[config.mk]
export PLATFORM = ihp-sg13g2
export DESIGN_NAME = bram_port_arb
export DESIGN_NICKNAME = d
export VERILOG_FILES = /design/src/rtl/bram_port_arb.sv
export SDC_FILE = /design/constraint.sdc
export NUM_CORES = 1
export LEC_CHECK = 0
export ABC_CLOCK_PERIOD_IN_PS = 1600
export BUFFER_PORTS_ARGS = -buffer_cell sg13g2_buf_2
export CAP_MARGIN = 0
export CORE_MARGIN = 17
export CORE_UTILIZATION = 40
export CTS_BUF_LIST = sg13g2_buf_16
export CTS_CLUSTER_DIAMETER = 30
export DETAILED_ROUTE_END_ITERATION = 7
export PLACE_DENSITY_LB_ADDON = 0.08
export SLEW_MARGIN = 20
export SYNTH_ARGS = -nofsm -noshare
export SYNTH_HDL_FRONTEND = slang
export SYNTH_SLANG_ARGS = --single-unit
[constraint.sdc]
create_clock -name clk -period 1.6 [get_ports clk]
set_input_delay 0.32 -clock clk [delete_from_list [all_inputs] [get_ports clk]]
set_output_delay 0.32 -clock clk [all_outputs]
set_load 0.05 [all_outputs]
[src/rtl/bram_port_arb.sv]
// Two-requester arbiter for one synchronous BRAM port, with bounded lock ownership.
// Define BRAM_ARB_RR_EN to resolve idle ties round-robin instead of fixed requester-0 priority.
module bram_port_arb #(
    parameter int unsigned MAX_LOCK = 8
) (
    input  logic        clk,
    input  logic        rst_n,
    input  logic        req0,
    input  logic        req1,
    input  logic        lock0,
    input  logic        lock1,
    input  logic        we0,
    input  logic        we1,
    input  logic [9:0]  addr0,
    input  logic [9:0]  addr1,
    input  logic [31:0] wd0,
    input  logic [31:0] wd1,
    output logic        ack0,
    output logic        ack1,
    output logic        rv0,
    output logic        rv1,
    output logic [31:0] rd,
    output logic        ram_en,
    output logic        ram_we,
    output logic [9:0]  ram_a,
    output logic [31:0] ram_wd,
    input  logic [31:0] ram_rd
);

    // state | meaning
    // IDLE  | no owner; ties resolved by priority rule
    // OWN0  | requester 0 holds the lock; requester 1 waits
    // OWN1  | requester 1 holds the lock; requester 0 waits
    typedef enum logic [1:0] {
        IDLE = 2'd0,
        OWN0 = 2'd1,
        OWN1 = 2'd2
    } state_t;

    localparam logic [7:0] MAX_LOCK_C = 8'(MAX_LOCK);

    state_t      state_q, state_d;
    logic [7:0]  lock_cnt_q, lock_cnt_d;
    logic        rv0_q, rv0_d;
    logic        rv1_q, rv1_d;
    logic        gnt0, gnt1;
    logic        tie_to1;

`ifdef BRAM_ARB_RR_EN
    logic        ptr_q, ptr_d;
    assign tie_to1 = ptr_q;
`else
    assign tie_to1 = 1'b0;
`endif

    always_comb begin
        gnt0       = 1'b0;
        gnt1       = 1'b0;
        state_d    = state_q;
        lock_cnt_d = lock_cnt_q;
`ifdef BRAM_ARB_RR_EN
        ptr_d      = ptr_q;
`endif
        case (state_q)
            IDLE: begin
                if (req0 && (!req1 || !tie_to1)) begin
                    gnt0 = 1'b1;
                end else if (req1) begin
                    gnt1 = 1'b1;
                end
                if (gnt0 && lock0) begin
                    state_d    = OWN0;
                    lock_cnt_d = 8'd1;
                end else if (gnt1 && lock1) begin
                    state_d    = OWN1;
                    lock_cnt_d = 8'd1;
                end
`ifdef BRAM_ARB_RR_EN
                if (gnt0) begin
                    ptr_d = 1'b1;
                end else if (gnt1) begin
                    ptr_d = 1'b0;
                end
`endif
            end
            OWN0: begin
                if (!req0) begin
                    state_d    = IDLE;
                    lock_cnt_d = 8'd0;
                end else if (lock_cnt_q >= MAX_LOCK_C && req1) begin
                    // Owner has used up its quota: the waiter gets this cycle.
                    gnt1 = 1'b1;
                    if (lock1) begin
                        state_d    = OWN1;
                        lock_cnt_d = 8'd1;
                    end else begin
                        state_d    = IDLE;
                        lock_cnt_d = 8'd0;
                    end
                end else begin
                    gnt0 = 1'b1;
                    if (!lock0) begin
                        state_d    = IDLE;
                        lock_cnt_d = 8'd0;
                    end else if (req1 && lock_cnt_q < MAX_LOCK_C) begin
                        lock_cnt_d = lock_cnt_q + 8'd1;
                    end
                end
            end
            OWN1: begin
                if (!req1) begin
                    state_d    = IDLE;
                    lock_cnt_d = 8'd0;
                end else if (lock_cnt_q >= MAX_LOCK_C && req0) begin
                    gnt0 = 1'b1;
                    if (lock0) begin
                        state_d    = OWN0;
                        lock_cnt_d = 8'd1;
                    end else begin
                        state_d    = IDLE;
                        lock_cnt_d = 8'd0;
                    end
                end else begin
                    gnt1 = 1'b1;
                    if (!lock1) begin
                        state_d    = IDLE;
                        lock_cnt_d = 8'd0;
                    end else if (req0 && lock_cnt_q < MAX_LOCK_C) begin
                        lock_cnt_d = lock_cnt_q + 8'd1;
                    end
                end
            end
            default: begin
                state_d    = IDLE;
                lock_cnt_d = 8'd0;
            end
        endcase
    end

    // Grants are masked by reset so nothing reaches the RAM while rst_n is low.
    assign ack0   = gnt0 & rst_n;
    assign ack1   = gnt1 & rst_n;
    assign ram_en = ack0 | ack1;

    always_comb begin
        ram_we = 1'b0;
        ram_a  = 10'd0;
        ram_wd = 32'd0;
        if (ack0) begin
            ram_we = we0;
            ram_a  = addr0;
            ram_wd = wd0;
        end else if (ack1) begin
            ram_we = we1;
            ram_a  = addr1;
            ram_wd = wd1;
        end
    end

    assign rv0_d = ack0 & ~we0;
    assign rv1_d = ack1 & ~we1;

    always_ff @(posedge clk or negedge rst_n) begin
        if (!rst_n) begin
            state_q    <= IDLE;
            lock_cnt_q <= 8'd0;
            rv0_q      <= 1'b0;
            rv1_q      <= 1'b0;
`ifdef BRAM_ARB_RR_EN
            ptr_q      <= 1'b0;
`endif
        end else begin
            state_q    <= state_d;
            lock_cnt_q <= lock_cnt_d;
            rv0_q      <= rv0_d;
            rv1_q      <= rv1_d;
`ifdef BRAM_ARB_RR_EN
            ptr_q      <= ptr_d;
`endif
        end
    end

    assign rv0 = rv0_q;
    assign rv1 = rv1_q;
    assign rd  = ram_rd;

endmodule
==> results of run 1 <==
==> cells by family (layout without fill, tap and decap cells) <==
group	count (synthesis)	after routing	synth area share, %
compound gates	67	67	24.2
buf+inv	56	186	20.9
flops	12	12	17.8
xor+xnor	1	1	0.440
simple gates	141	141	35.5
mux	2	2	1.15
==> critical path: stages (launching register included) <==
cell and delay (ns):
dfrbpq_2 0.19, or3_2 0.20, o21ai_1 0.11, mux2_2 0.25, buf_16 0.11, buf_8 0.08
nor2_2 0.06, a21o_1 0.11, buf_8 0.10
==> power breakdown <==
| part | internal, mW | switching, mW |
|---|---|---|
| registers | 0.477 | 0.0396 |
| logic | 0.941 | 0.812 |
| clock network | 0.272 | 0.0796 |
==> registers in the layout (all words and copies together), names as in the netlist <==
name,flops
rv0,1
lock_cnt_q,8
rv1,1
state_q,2
==> cell type report <==
cell class | count | area share (%)
clock buffers | 3 | 2.49
inverters | 5 | 0.498
multi-input cells | 211 | 39.9
flip-flops and latches | 12 | 10.9
repair buffers | 178 | 46.3
==> how the worst min path moves through the flow <==
stage | from | end | slack, ns | cells past startpoint
after floorplan | lock_cnt_q[7] | lock_cnt_q[7] | 0.28 | 2
after global routing | we0 | rv0 | 0.33 | 2
after detailed placement | lock_cnt_q[7] | lock_cnt_q[7] | 0.30 | 2
after global placement | lock_cnt_q[7] | lock_cnt_q[7] | 0.30 | 2
final | lock_cnt_q[7] | lock_cnt_q[7] | 0.30 | 2
after CTS | lock_cnt_q[7] | lock_cnt_q[7] | 0.30 | 2
==> metal layers <==
metal   up-vias  share of wire (%)  track usage, %
Metal2     1029                 59            23.8
Metal3       38                 40            12.8
Metal4        4                1.2          0.0917
Metal1     1159                  -               -
Metal5        -              0.094               0
==> through the flow <==
stage                     hold WS (ns)  setup slack, ns  cell area [um2]  std cells  power, mW
final                            0.299          -0.0508             5470        409       2.62
after global routing             0.332           -0.107             5470        409       2.73
after detailed placement         0.301           0.0201             4300        404       1.66
after floorplan                  0.281           0.0158             3310        279       1.48
after CTS                        0.299          -0.0146             5180        408       2.36
after global placement           0.298           0.0519             4300        404       1.66
==> cell usage in the layout (no fill, tap or decap), drive strengths merged <==
master    n
nor4      2
nand4     1
a21oi    12
nand2b    2
and2      5
or3       1
a221oi    3
and3      3
nand3b    3
or4       1
xnor2     1
nor3      3
nor2b     9
or2       5
buf     181
mux2      2
nand2    48
nor2     54
nand3     2
inv       5
o21ai     4
a21o     46
dfrbpq   12
a22oi     2
and4      2
==> Yosys cell counts (4+ instances only) <==
library cell / n / area [um2]
buf_8: 8 / 189
or2_1: 5 / 45.4
inv_1: 5 / 27.2
o21ai_1: 4 / 36.3
buf_1: 37 / 269
a21o_1: 46 / 584
and2_1: 5 / 45.4
a21oi_1: 11 / 99.8
dfrbpq_1: 12 / 588
nand2_1: 48 / 348
nor2_1: 53 / 385
nor2b_1: 7 / 63.5
buf_16: 4 / 181
==> timing repair <==
item,4_1_cts,5_1_grt
gates resized for setup,111,43
pin swaps,3,30
cloned,0,0
setup buffers,1,1
setup endpoints to repair,43,44
==> results_dict.tcl, run 1 <==
set metrics [dict create \
    status "finished, violations left" \
    violations "setup timing" \
    finalCritPeriodShare_pct 103 \
    leakage_nw 216 \
    worst_slew_pin_slew_ns 0.228 \
    yosysWarnings 1 \
    worst_ep_required_time_ns 1.28 \
    endpoint_kind "output pin" \
    die_area_um2 15600 \
    netlist_area_um2 3300 \
    routed_wl_um 10600 \
    fill_cells 364 \
    antenna_found_initial 0 \
    dr_wl_metal4_um 130 \
    drv_fanout 0 \
    path_clk_slew_ns 0.02 \
    critPathMaxFanout 8 \
    ir_worst_vdd_mv 8.07 \
    syn_area_per_cell_um2 11.8 \
    clock_latency_ns 0.12 \
    timing.rr.start "state_q[0]" \
    cts_buffers 3 \
    start_util_pct 42.1 \
    yosysSeqAreaShare_pct 17.8 \
    overflow 0 \
    io_pins 204 \
    coreArea_um2 7850 \
    relSlewSlack_pct 90.9 \
    setup_ws_ns -0.0508 \
    die-height_um 125 \
    r2r_cells 6 \
    vias 2230 \
    root_buffer "buf_16" \
    routed_via_density 5.45 \
    max_cap_violations 0 \
    nNetsFinal 535 \
    port_buffers 139 \
    yosysUniqueCellTypes 35 \
    fin_util_pct 69.7 \
    ant_nets 0 \
    power_density_nw_per_um2 479 \
    drive_gt1_share_pct 53.1 \
    cts.sinks 12 \
    startpoint_type "register" \
    wl_metal3_um 4200 \
    final_hold_viol_count 0 \
    report.final.slew_viol_count 0 \
    dp_hpwl_um 7830 \
    rsz0062_at_grt "yes" \
    diodes 0 \
    die_x_um 125 \
    route.detailed.drc 0 \
    wl_per_cell_um 25.9 \
    fmax_mhz 606 \
    cts_buffer_depth 2 \
    grt_max_degree 9 \
    period_needed_ns 1.65 \
    grt_pass1_vias 2290 \
    syn2layout_area_growth_pct 65.6 \
    ys_ff_latch 12 \
    worst-endpoint-arrival_ns 1.33 \
    grt_usage_pct 8.80 \
    rows 23 \
    multiInputGateArea_um2 2180 \
    drt-metal2-wl_um 6260 \
    syn_inst 279 \
    path_class "reg2out" \
    drt-initial-drc-count 97 \
    synth_fp_nets 403 \
    grt_pass1_wl_um 15500 \
    rrSetupSlack_ns 0.34 \
    cts_hold_buf 0 \
    drt-pass1-iter-count 4 \
    place_congestion 0.614 \
    r2r_end "lock_cnt_q[5]" \
    skew_ns 0.000439 \
    endpoint "ram_wd[28]" \
    cts_tree "built" \
    synth-main-ff-cell "dfrbpq_1" \
    regArea_um2 595 \
    finalSetupTns_ns -0.660 \
    setup_violations 40 \
    hold_class "reg2reg" \
    cts-htree-levels 1 \
    crit_start "lock_cnt_q[4]" \
    nWellTaps 0 \
]
No activity file was read; power rests on OpenSTA's default activity.
==> inputs of run 2 (changes only) <==
ABC_CLOCK_PERIOD_IN_PS = 1700   (was 1600)
clock period = 1.7 ns   (was 1.6 ns; I/O delays follow)
==> run 2 against run 1 <==
The flow now finishes without violations. Routed wire length decreased by 1.7%. Design area increased by 0.66%. Utilization increased by 0.46 points. Sequential cell count unchanged. Non-clock buffer count increased by 13. Critical endpoint is now ram_wd[6].
==> results_dict.tcl, run 2 (synthesis results as in run 1) <==
set metrics [dict create \
    path_clk_slew_ns 0.02 \
    slowest_delay_ns 0.20 \
    worstPathCellList "or3_2, nor2_1, a221oi_1, buf_1, nor2_2, buf_2, buf_8, a21o_1, buf_8" \
    cts_buffers 3 \
    routed_wl_um 10400 \
    fin_cells 422 \
    vias 2184 \
    overflow 0 \
    ir_worst_vdd_mv 4.41 \
    worst-path-buf-inv 4 \
    io_pins 204 \
    largestRegisters "lock_cnt_q (8), state_q (2)" \
    final_hold_viol_count 0 \
    nWellTaps 0 \
    final_cell_mix "buf_2 (106), nand2_1 (48), a21o_1 (46), buf_8 (46), nor2_2 (39)" \
    die_area_um2 15600 \
    power_density_nw_per_um2 447 \
    worst_slew_pin_slew_ns 0.225 \
    drv_fanout 0 \
    die-height_um 125 \
    switching_share_pct 35.7 \
    die_x_um 125 \
    slowest_stage "or3_2" \
    routed_via_density 5.18 \
    root_buffer "buf_16" \
    cts_hold_buf 0 \
    worst_ep_required_time_ns 1.36 \
    wl_metal3_um 3940 \
    start_util_pct 42.1 \
    coreArea_um2 7850 \
    grt_usage_pct 7.99 \
    max_cap_violations 0 \
    worst-endpoint-arrival_ns 1.33 \
    diodes 0 \
    place_congestion 0.613 \
    rows 23 \
    dr_wl_metal4_um 137 \
    crit_family "buffers and inverters" \
    drt-initial-drc-count 88 \
    relSlewSlack_pct 91.0 \
    dp.cells 397 \
    syn2layout_area_growth_pct 66.7 \
    startpoint_type "register" \
    antenna_found_initial 0 \
    period_needed_ns 1.67 \
    grt_pass1_vias 2162 \
    power_frac_comb_pct 66.7 \
    cts_buffer_depth 2 \
    dp_hpwl_um 7710 \
    ant_nets 0 \
    regMostFlops "lock_cnt_q" \
    setup_violations 0 \
    leakage_nw 209 \
    route.detailed.drc 0 \
    power.switching_mw 0.880 \
    largest_register_ffs 8 \
    cts-htree-levels 1 \
    p_int_mw 1.58 \
    drive_gt1_share_pct 50.9 \
    skew_ns 0.000809 \
    cts_tree "built" \
    drt-metal2-wl_um 6340 \
    pwr-share-seq_pct 19.6 \
    endpoint_kind "output pin" \
    cts.sinks 12 \
    path_common_cell "buf_8" \
    top_layer "Metal5" \
    grt_max_degree 9 \
    status "finished, final reports clean" \
    finalCritPeriodShare_pct 98.2 \
    rrSetupSlack_ns 0.10 \
    hold_ws_ns 0.307 \
    wl_per_cell_um 24.7 \
    critPathMaxFanout 8 \
    nNetsFinal 548 \
    power.share.clock_pct 13.7 \
    rsz0062_at_grt "yes" \
    report.final.slew_viol_count 0 \
    drt-pass1-iter-count 4 \
    path_class "reg2out" \
    fmax_mhz 599 \
    port_buffers 139 \
    grt_pass1_wl_um 13900 \
    hold_class "reg2reg" \
    fill_cells 391 \
    clock_latency_ns 0.12 \
    fin_total_pwr_mw 2.46 \
    layout_commonest_cell "buf_2" \
]
## run 2: cell types whose count changed in the layout (fill, tap and decap cells not counted)
cell	change
buf_1	+11
buf_16	+1
buf_2	+8
buf_4	-2
buf_8	-5
nor2_1	+4
nor2_2	-4
## run 2: cell type report
type	instances	area, um2	area share (%)
Timing Repair Buffer	191	2580	46.9
Multi-Input combinational cell	211	2170	39.4
Sequential cell	12	595	10.8
Clock buffer	3	136	2.47
Inverter	5	27.2	0.494
## run 2: power groups by stage
stage          Sequential (mW)  Clock [mW]  Combinational [mW]
3_5_place_dp             0.486           0               0.982
4_1_cts                  0.483       0.340                1.08
6_report                 0.483       0.337                1.64
3_3_place_gp             0.485           0               0.983
5_1_grt                  0.489       0.355                1.73
2_1_floorplan            0.481           0               0.914
## run 2: layer usage
metal | up-vias | GRT usage (%)
Metal1 | 1182 | -
Metal2 | 955 | 21.9
Metal3 | 43 | 11.4
Metal4 | 4 | 0.0917
Metal5 | - | 0
## run 2: tightest hold or removal path: stages, from the launching register on
cell and delay [ns]:
dfrbpq_1 0.19, inv_1 0.04, a22oi_1 0.04
## run 2: through the flow
stage | TNS [ns] | setup slack (ns) | instance area, um2 | utilization, %
after floorplan | 0 | 0.0958 | 3310 | -
after global placement | 0 | 0.0924 | 4160 | 53.0
after detailed placement | 0 | 0.0455 | 4160 | 53.0
after CTS | -0.000144 | -0.000144 | 4550 | 58.0
after global routing | -1.98 | -0.0801 | 5500 | 70.2
final | 0 | 0.0314 | 5500 | 70.2
## run 2: repair_timing
action | CTS | global route
setup buffers | 15 | 9
gates cloned | 0 | 0
gates resized for setup | 29 | 130
endpoints found under the setup margin | 41 | 43
pin swaps | 2 | 33
## run 2: final timing paths
kind | startpoint | endpoint | cells past startpoint
max | lock_cnt_q[7] | ram_wd[6] | 9
min | lock_cnt_q[1] | lock_cnt_q[1] | 2
max reg2reg | lock_cnt_q[7] | rv1 | 16
min reg2reg | lock_cnt_q[1] | lock_cnt_q[1] | 2
max in group asynchronous | rst_n | lock_cnt_q[2] | 3
min in group asynchronous | rst_n | state_q[0] | 1
==> inputs of run 3 (changes only) <==
PLACE_DENSITY = 0.83   (was not set)
PLACE_DENSITY_LB_ADDON = not set   (was 0.08)
==> run 3 against run 2 <==
The flow now finishes with violations (setup timing). Register-to-register slack got worse by 0.04 ns. Largest cell class unchanged. Clock skew hardly changed. First-iteration DRC count is 98% higher. Critical endpoint is now ram_wd[25]. Final cell count rose by 1.7%.
==> results_dict.tcl, run 3 (synthesis results as in run 1) <==
set metrics [dict create \
    die_x_um 125 \
    largestRegisters "lock_cnt_q (8), state_q (2)" \
    max_cap_violations 0 \
    io_pins 204 \
    rows 23 \
    routed_via_density 5.46 \
    final_hold_viol_count 0 \
    worst-endpoint-arrival_ns 1.38 \
    placed_area_um2 4210 \
    regArea_um2 597 \
    diodes 0 \
    path_clk_slew_ns 0.02 \
    leakage_nw 217 \
    overflow 0 \
    cts_buffer_depth 2 \
    stdcell_area_um2 5330 \
    dp_hpwl_um 8030 \
    hold_ws_ns 0.311 \
    drive_gt1_share_pct 46.9 \
    die_area_um2 15600 \
    rsz0062_at_grt "yes" \
    grt_usage_pct 8.63 \
    report.final.slew_viol_count 0 \
    min-delay-start "lock_cnt_q[7]" \
    coreArea_um2 7850 \
    endpoint_kind "output pin" \
    setup_violations 23 \
    route.detailed.drc 0 \
    regMostFlops "lock_cnt_q" \
    grt_max_degree 9 \
    ant_nets 0 \
    routed_wl_um 11100 \
    hold_class "reg2reg" \
    cts.sinks 12 \
    fill_cells 385 \
    path_class "reg2out" \
    worst_slew_pin_slew_ns 0.249 \
    clock_latency_ns 0.12 \
    worst_ep_required_time_ns 1.36 \
    crit_start "lock_cnt_q[7]" \
    power_density_nw_per_um2 432 \
    critPathMaxFanout 8 \
    largest_register_ffs 8 \
    setup_ws_ns -0.0215 \
    nWellTaps 0 \
    vias 2344 \
    syn2layout_area_growth_pct 61.5 \
    final_cell_mix "buf_2 (109), nand2_1 (48), a21o_1 (46), buf_8 (39), buf_1 (37)" \
    skew_ns 0.00112 \
    antenna_found_initial 0 \
    wl_per_cell_um 26.0 \
    period_needed_ns 1.72 \
    place_congestion 0.622 \
    drt-initial-drc-count 174 \
    relSlewSlack_pct 90.1 \
    grt_pass1_vias 2200 \
    fmax_mhz 581 \
    cts_buffers 3 \
    drt-pass1-iter-count 4 \
    start_util_pct 42.1 \
    dp.cells 396 \
    cts_hold_buf 0 \
    die-height_um 125 \
    cts-htree-levels 1 \
    violations "setup timing" \
    finalSetupTns_ns -0.256 \
    root_buffer "buf_16" \
    finalCritPeriodShare_pct 101 \
    cts_tree "built" \
    timing.rr.start "lock_cnt_q[7]" \
    ir_worst_vdd_mv 4.20 \
    startpoint_type "register" \
    layout_commonest_cell "buf_2" \
    nNetsFinal 555 \
    status "finished, violations left" \
    port_buffers 139 \
    dp_slack_ns 0.0603 \
    fin_cells 429 \
    multiInputGateArea_um2 2120 \
    grt_pass1_wl_um 15200 \
    drv_fanout 0 \
]
-- run 3: cell count changes in the layout (fill, tap and decap cells not counted) --
cell and delta:
nor3_2 +1, buf_1 +7, buf_4 +7, buf_2 +3
nor2_2 -16, dfrbpq_1 -1, buf_8 -7, dfrbpq_2 +1
buf_16 -3, nor2_1 +16, nor3_1 -1
-- run 3: path summary, 6_finish.rpt --
check                           endpoint  slack, ns  cells past startpoint
setup / recovery              ram_wd[25]      -0.02                      9
hold / removal             lock_cnt_q[7]       0.31                      2
setup reg to reg                     rv1       0.06                     16
hold reg to reg            lock_cnt_q[7]       0.31                      2
max in group asynchronous  lock_cnt_q[3]       0.97                      2
min in group asynchronous  lock_cnt_q[2]       0.42                      1
-- run 3: metal layers --
metal   share of wire (%)  up-vias  routed length (um)  global-route usage [%]
Metal3                 39       82                4360                    12.3
Metal1                  -     1202                   -                       -
Metal5                  0        -                   0                       0
Metal4                4.5        0                 503                   0.183
Metal2                 56     1060                6280                    23.6
-- run 3: through the flow --
stage | util [%] | power (mW)
after floorplan | - | 1.40
after global placement | 53.6 | 1.47
after detailed placement | 53.6 | 1.49
after CTS | 59.0 | 1.94
after global routing | 68.0 | 2.40
final | 68.0 | 2.31
-- run 3: report_power, final --
part,switching [mW],total (mW),internal [mW]
Sequential,0.0363,0.485,0.449
Combinational,0.737,1.48,0.747
Clock,0.0808,0.337,0.257
Total,0.854,2.31,1.45
-- run 3: final cells by class --
class / instances / share of cell area, %
Inverter: 5 / 0.510
Timing Repair Buffer: 198 / 46.1
Clock buffer: 3 / 2.55
Sequential cell: 12 / 11.2
Multi-Input combinational cell: 211 / 39.7
-- run 3: timing repair --
item,4_1_cts,5_1_grt
pin swaps,3,40
setup buffers,16,17
cloned,0,0
endpoints found under the setup margin,32,43
gates resized for setup,32,87
-- run 3: worst max-delay path: stages (launching register included) --
cell,delay [ns]
dfrbpq_2,0.19
or3_2,0.21
nor2_2,0.07
a221oi_1,0.12
buf_1,0.11
nor2_2,0.11
buf_8,0.11
buf_4,0.10
a21o_1,0.14
buf_8,0.10
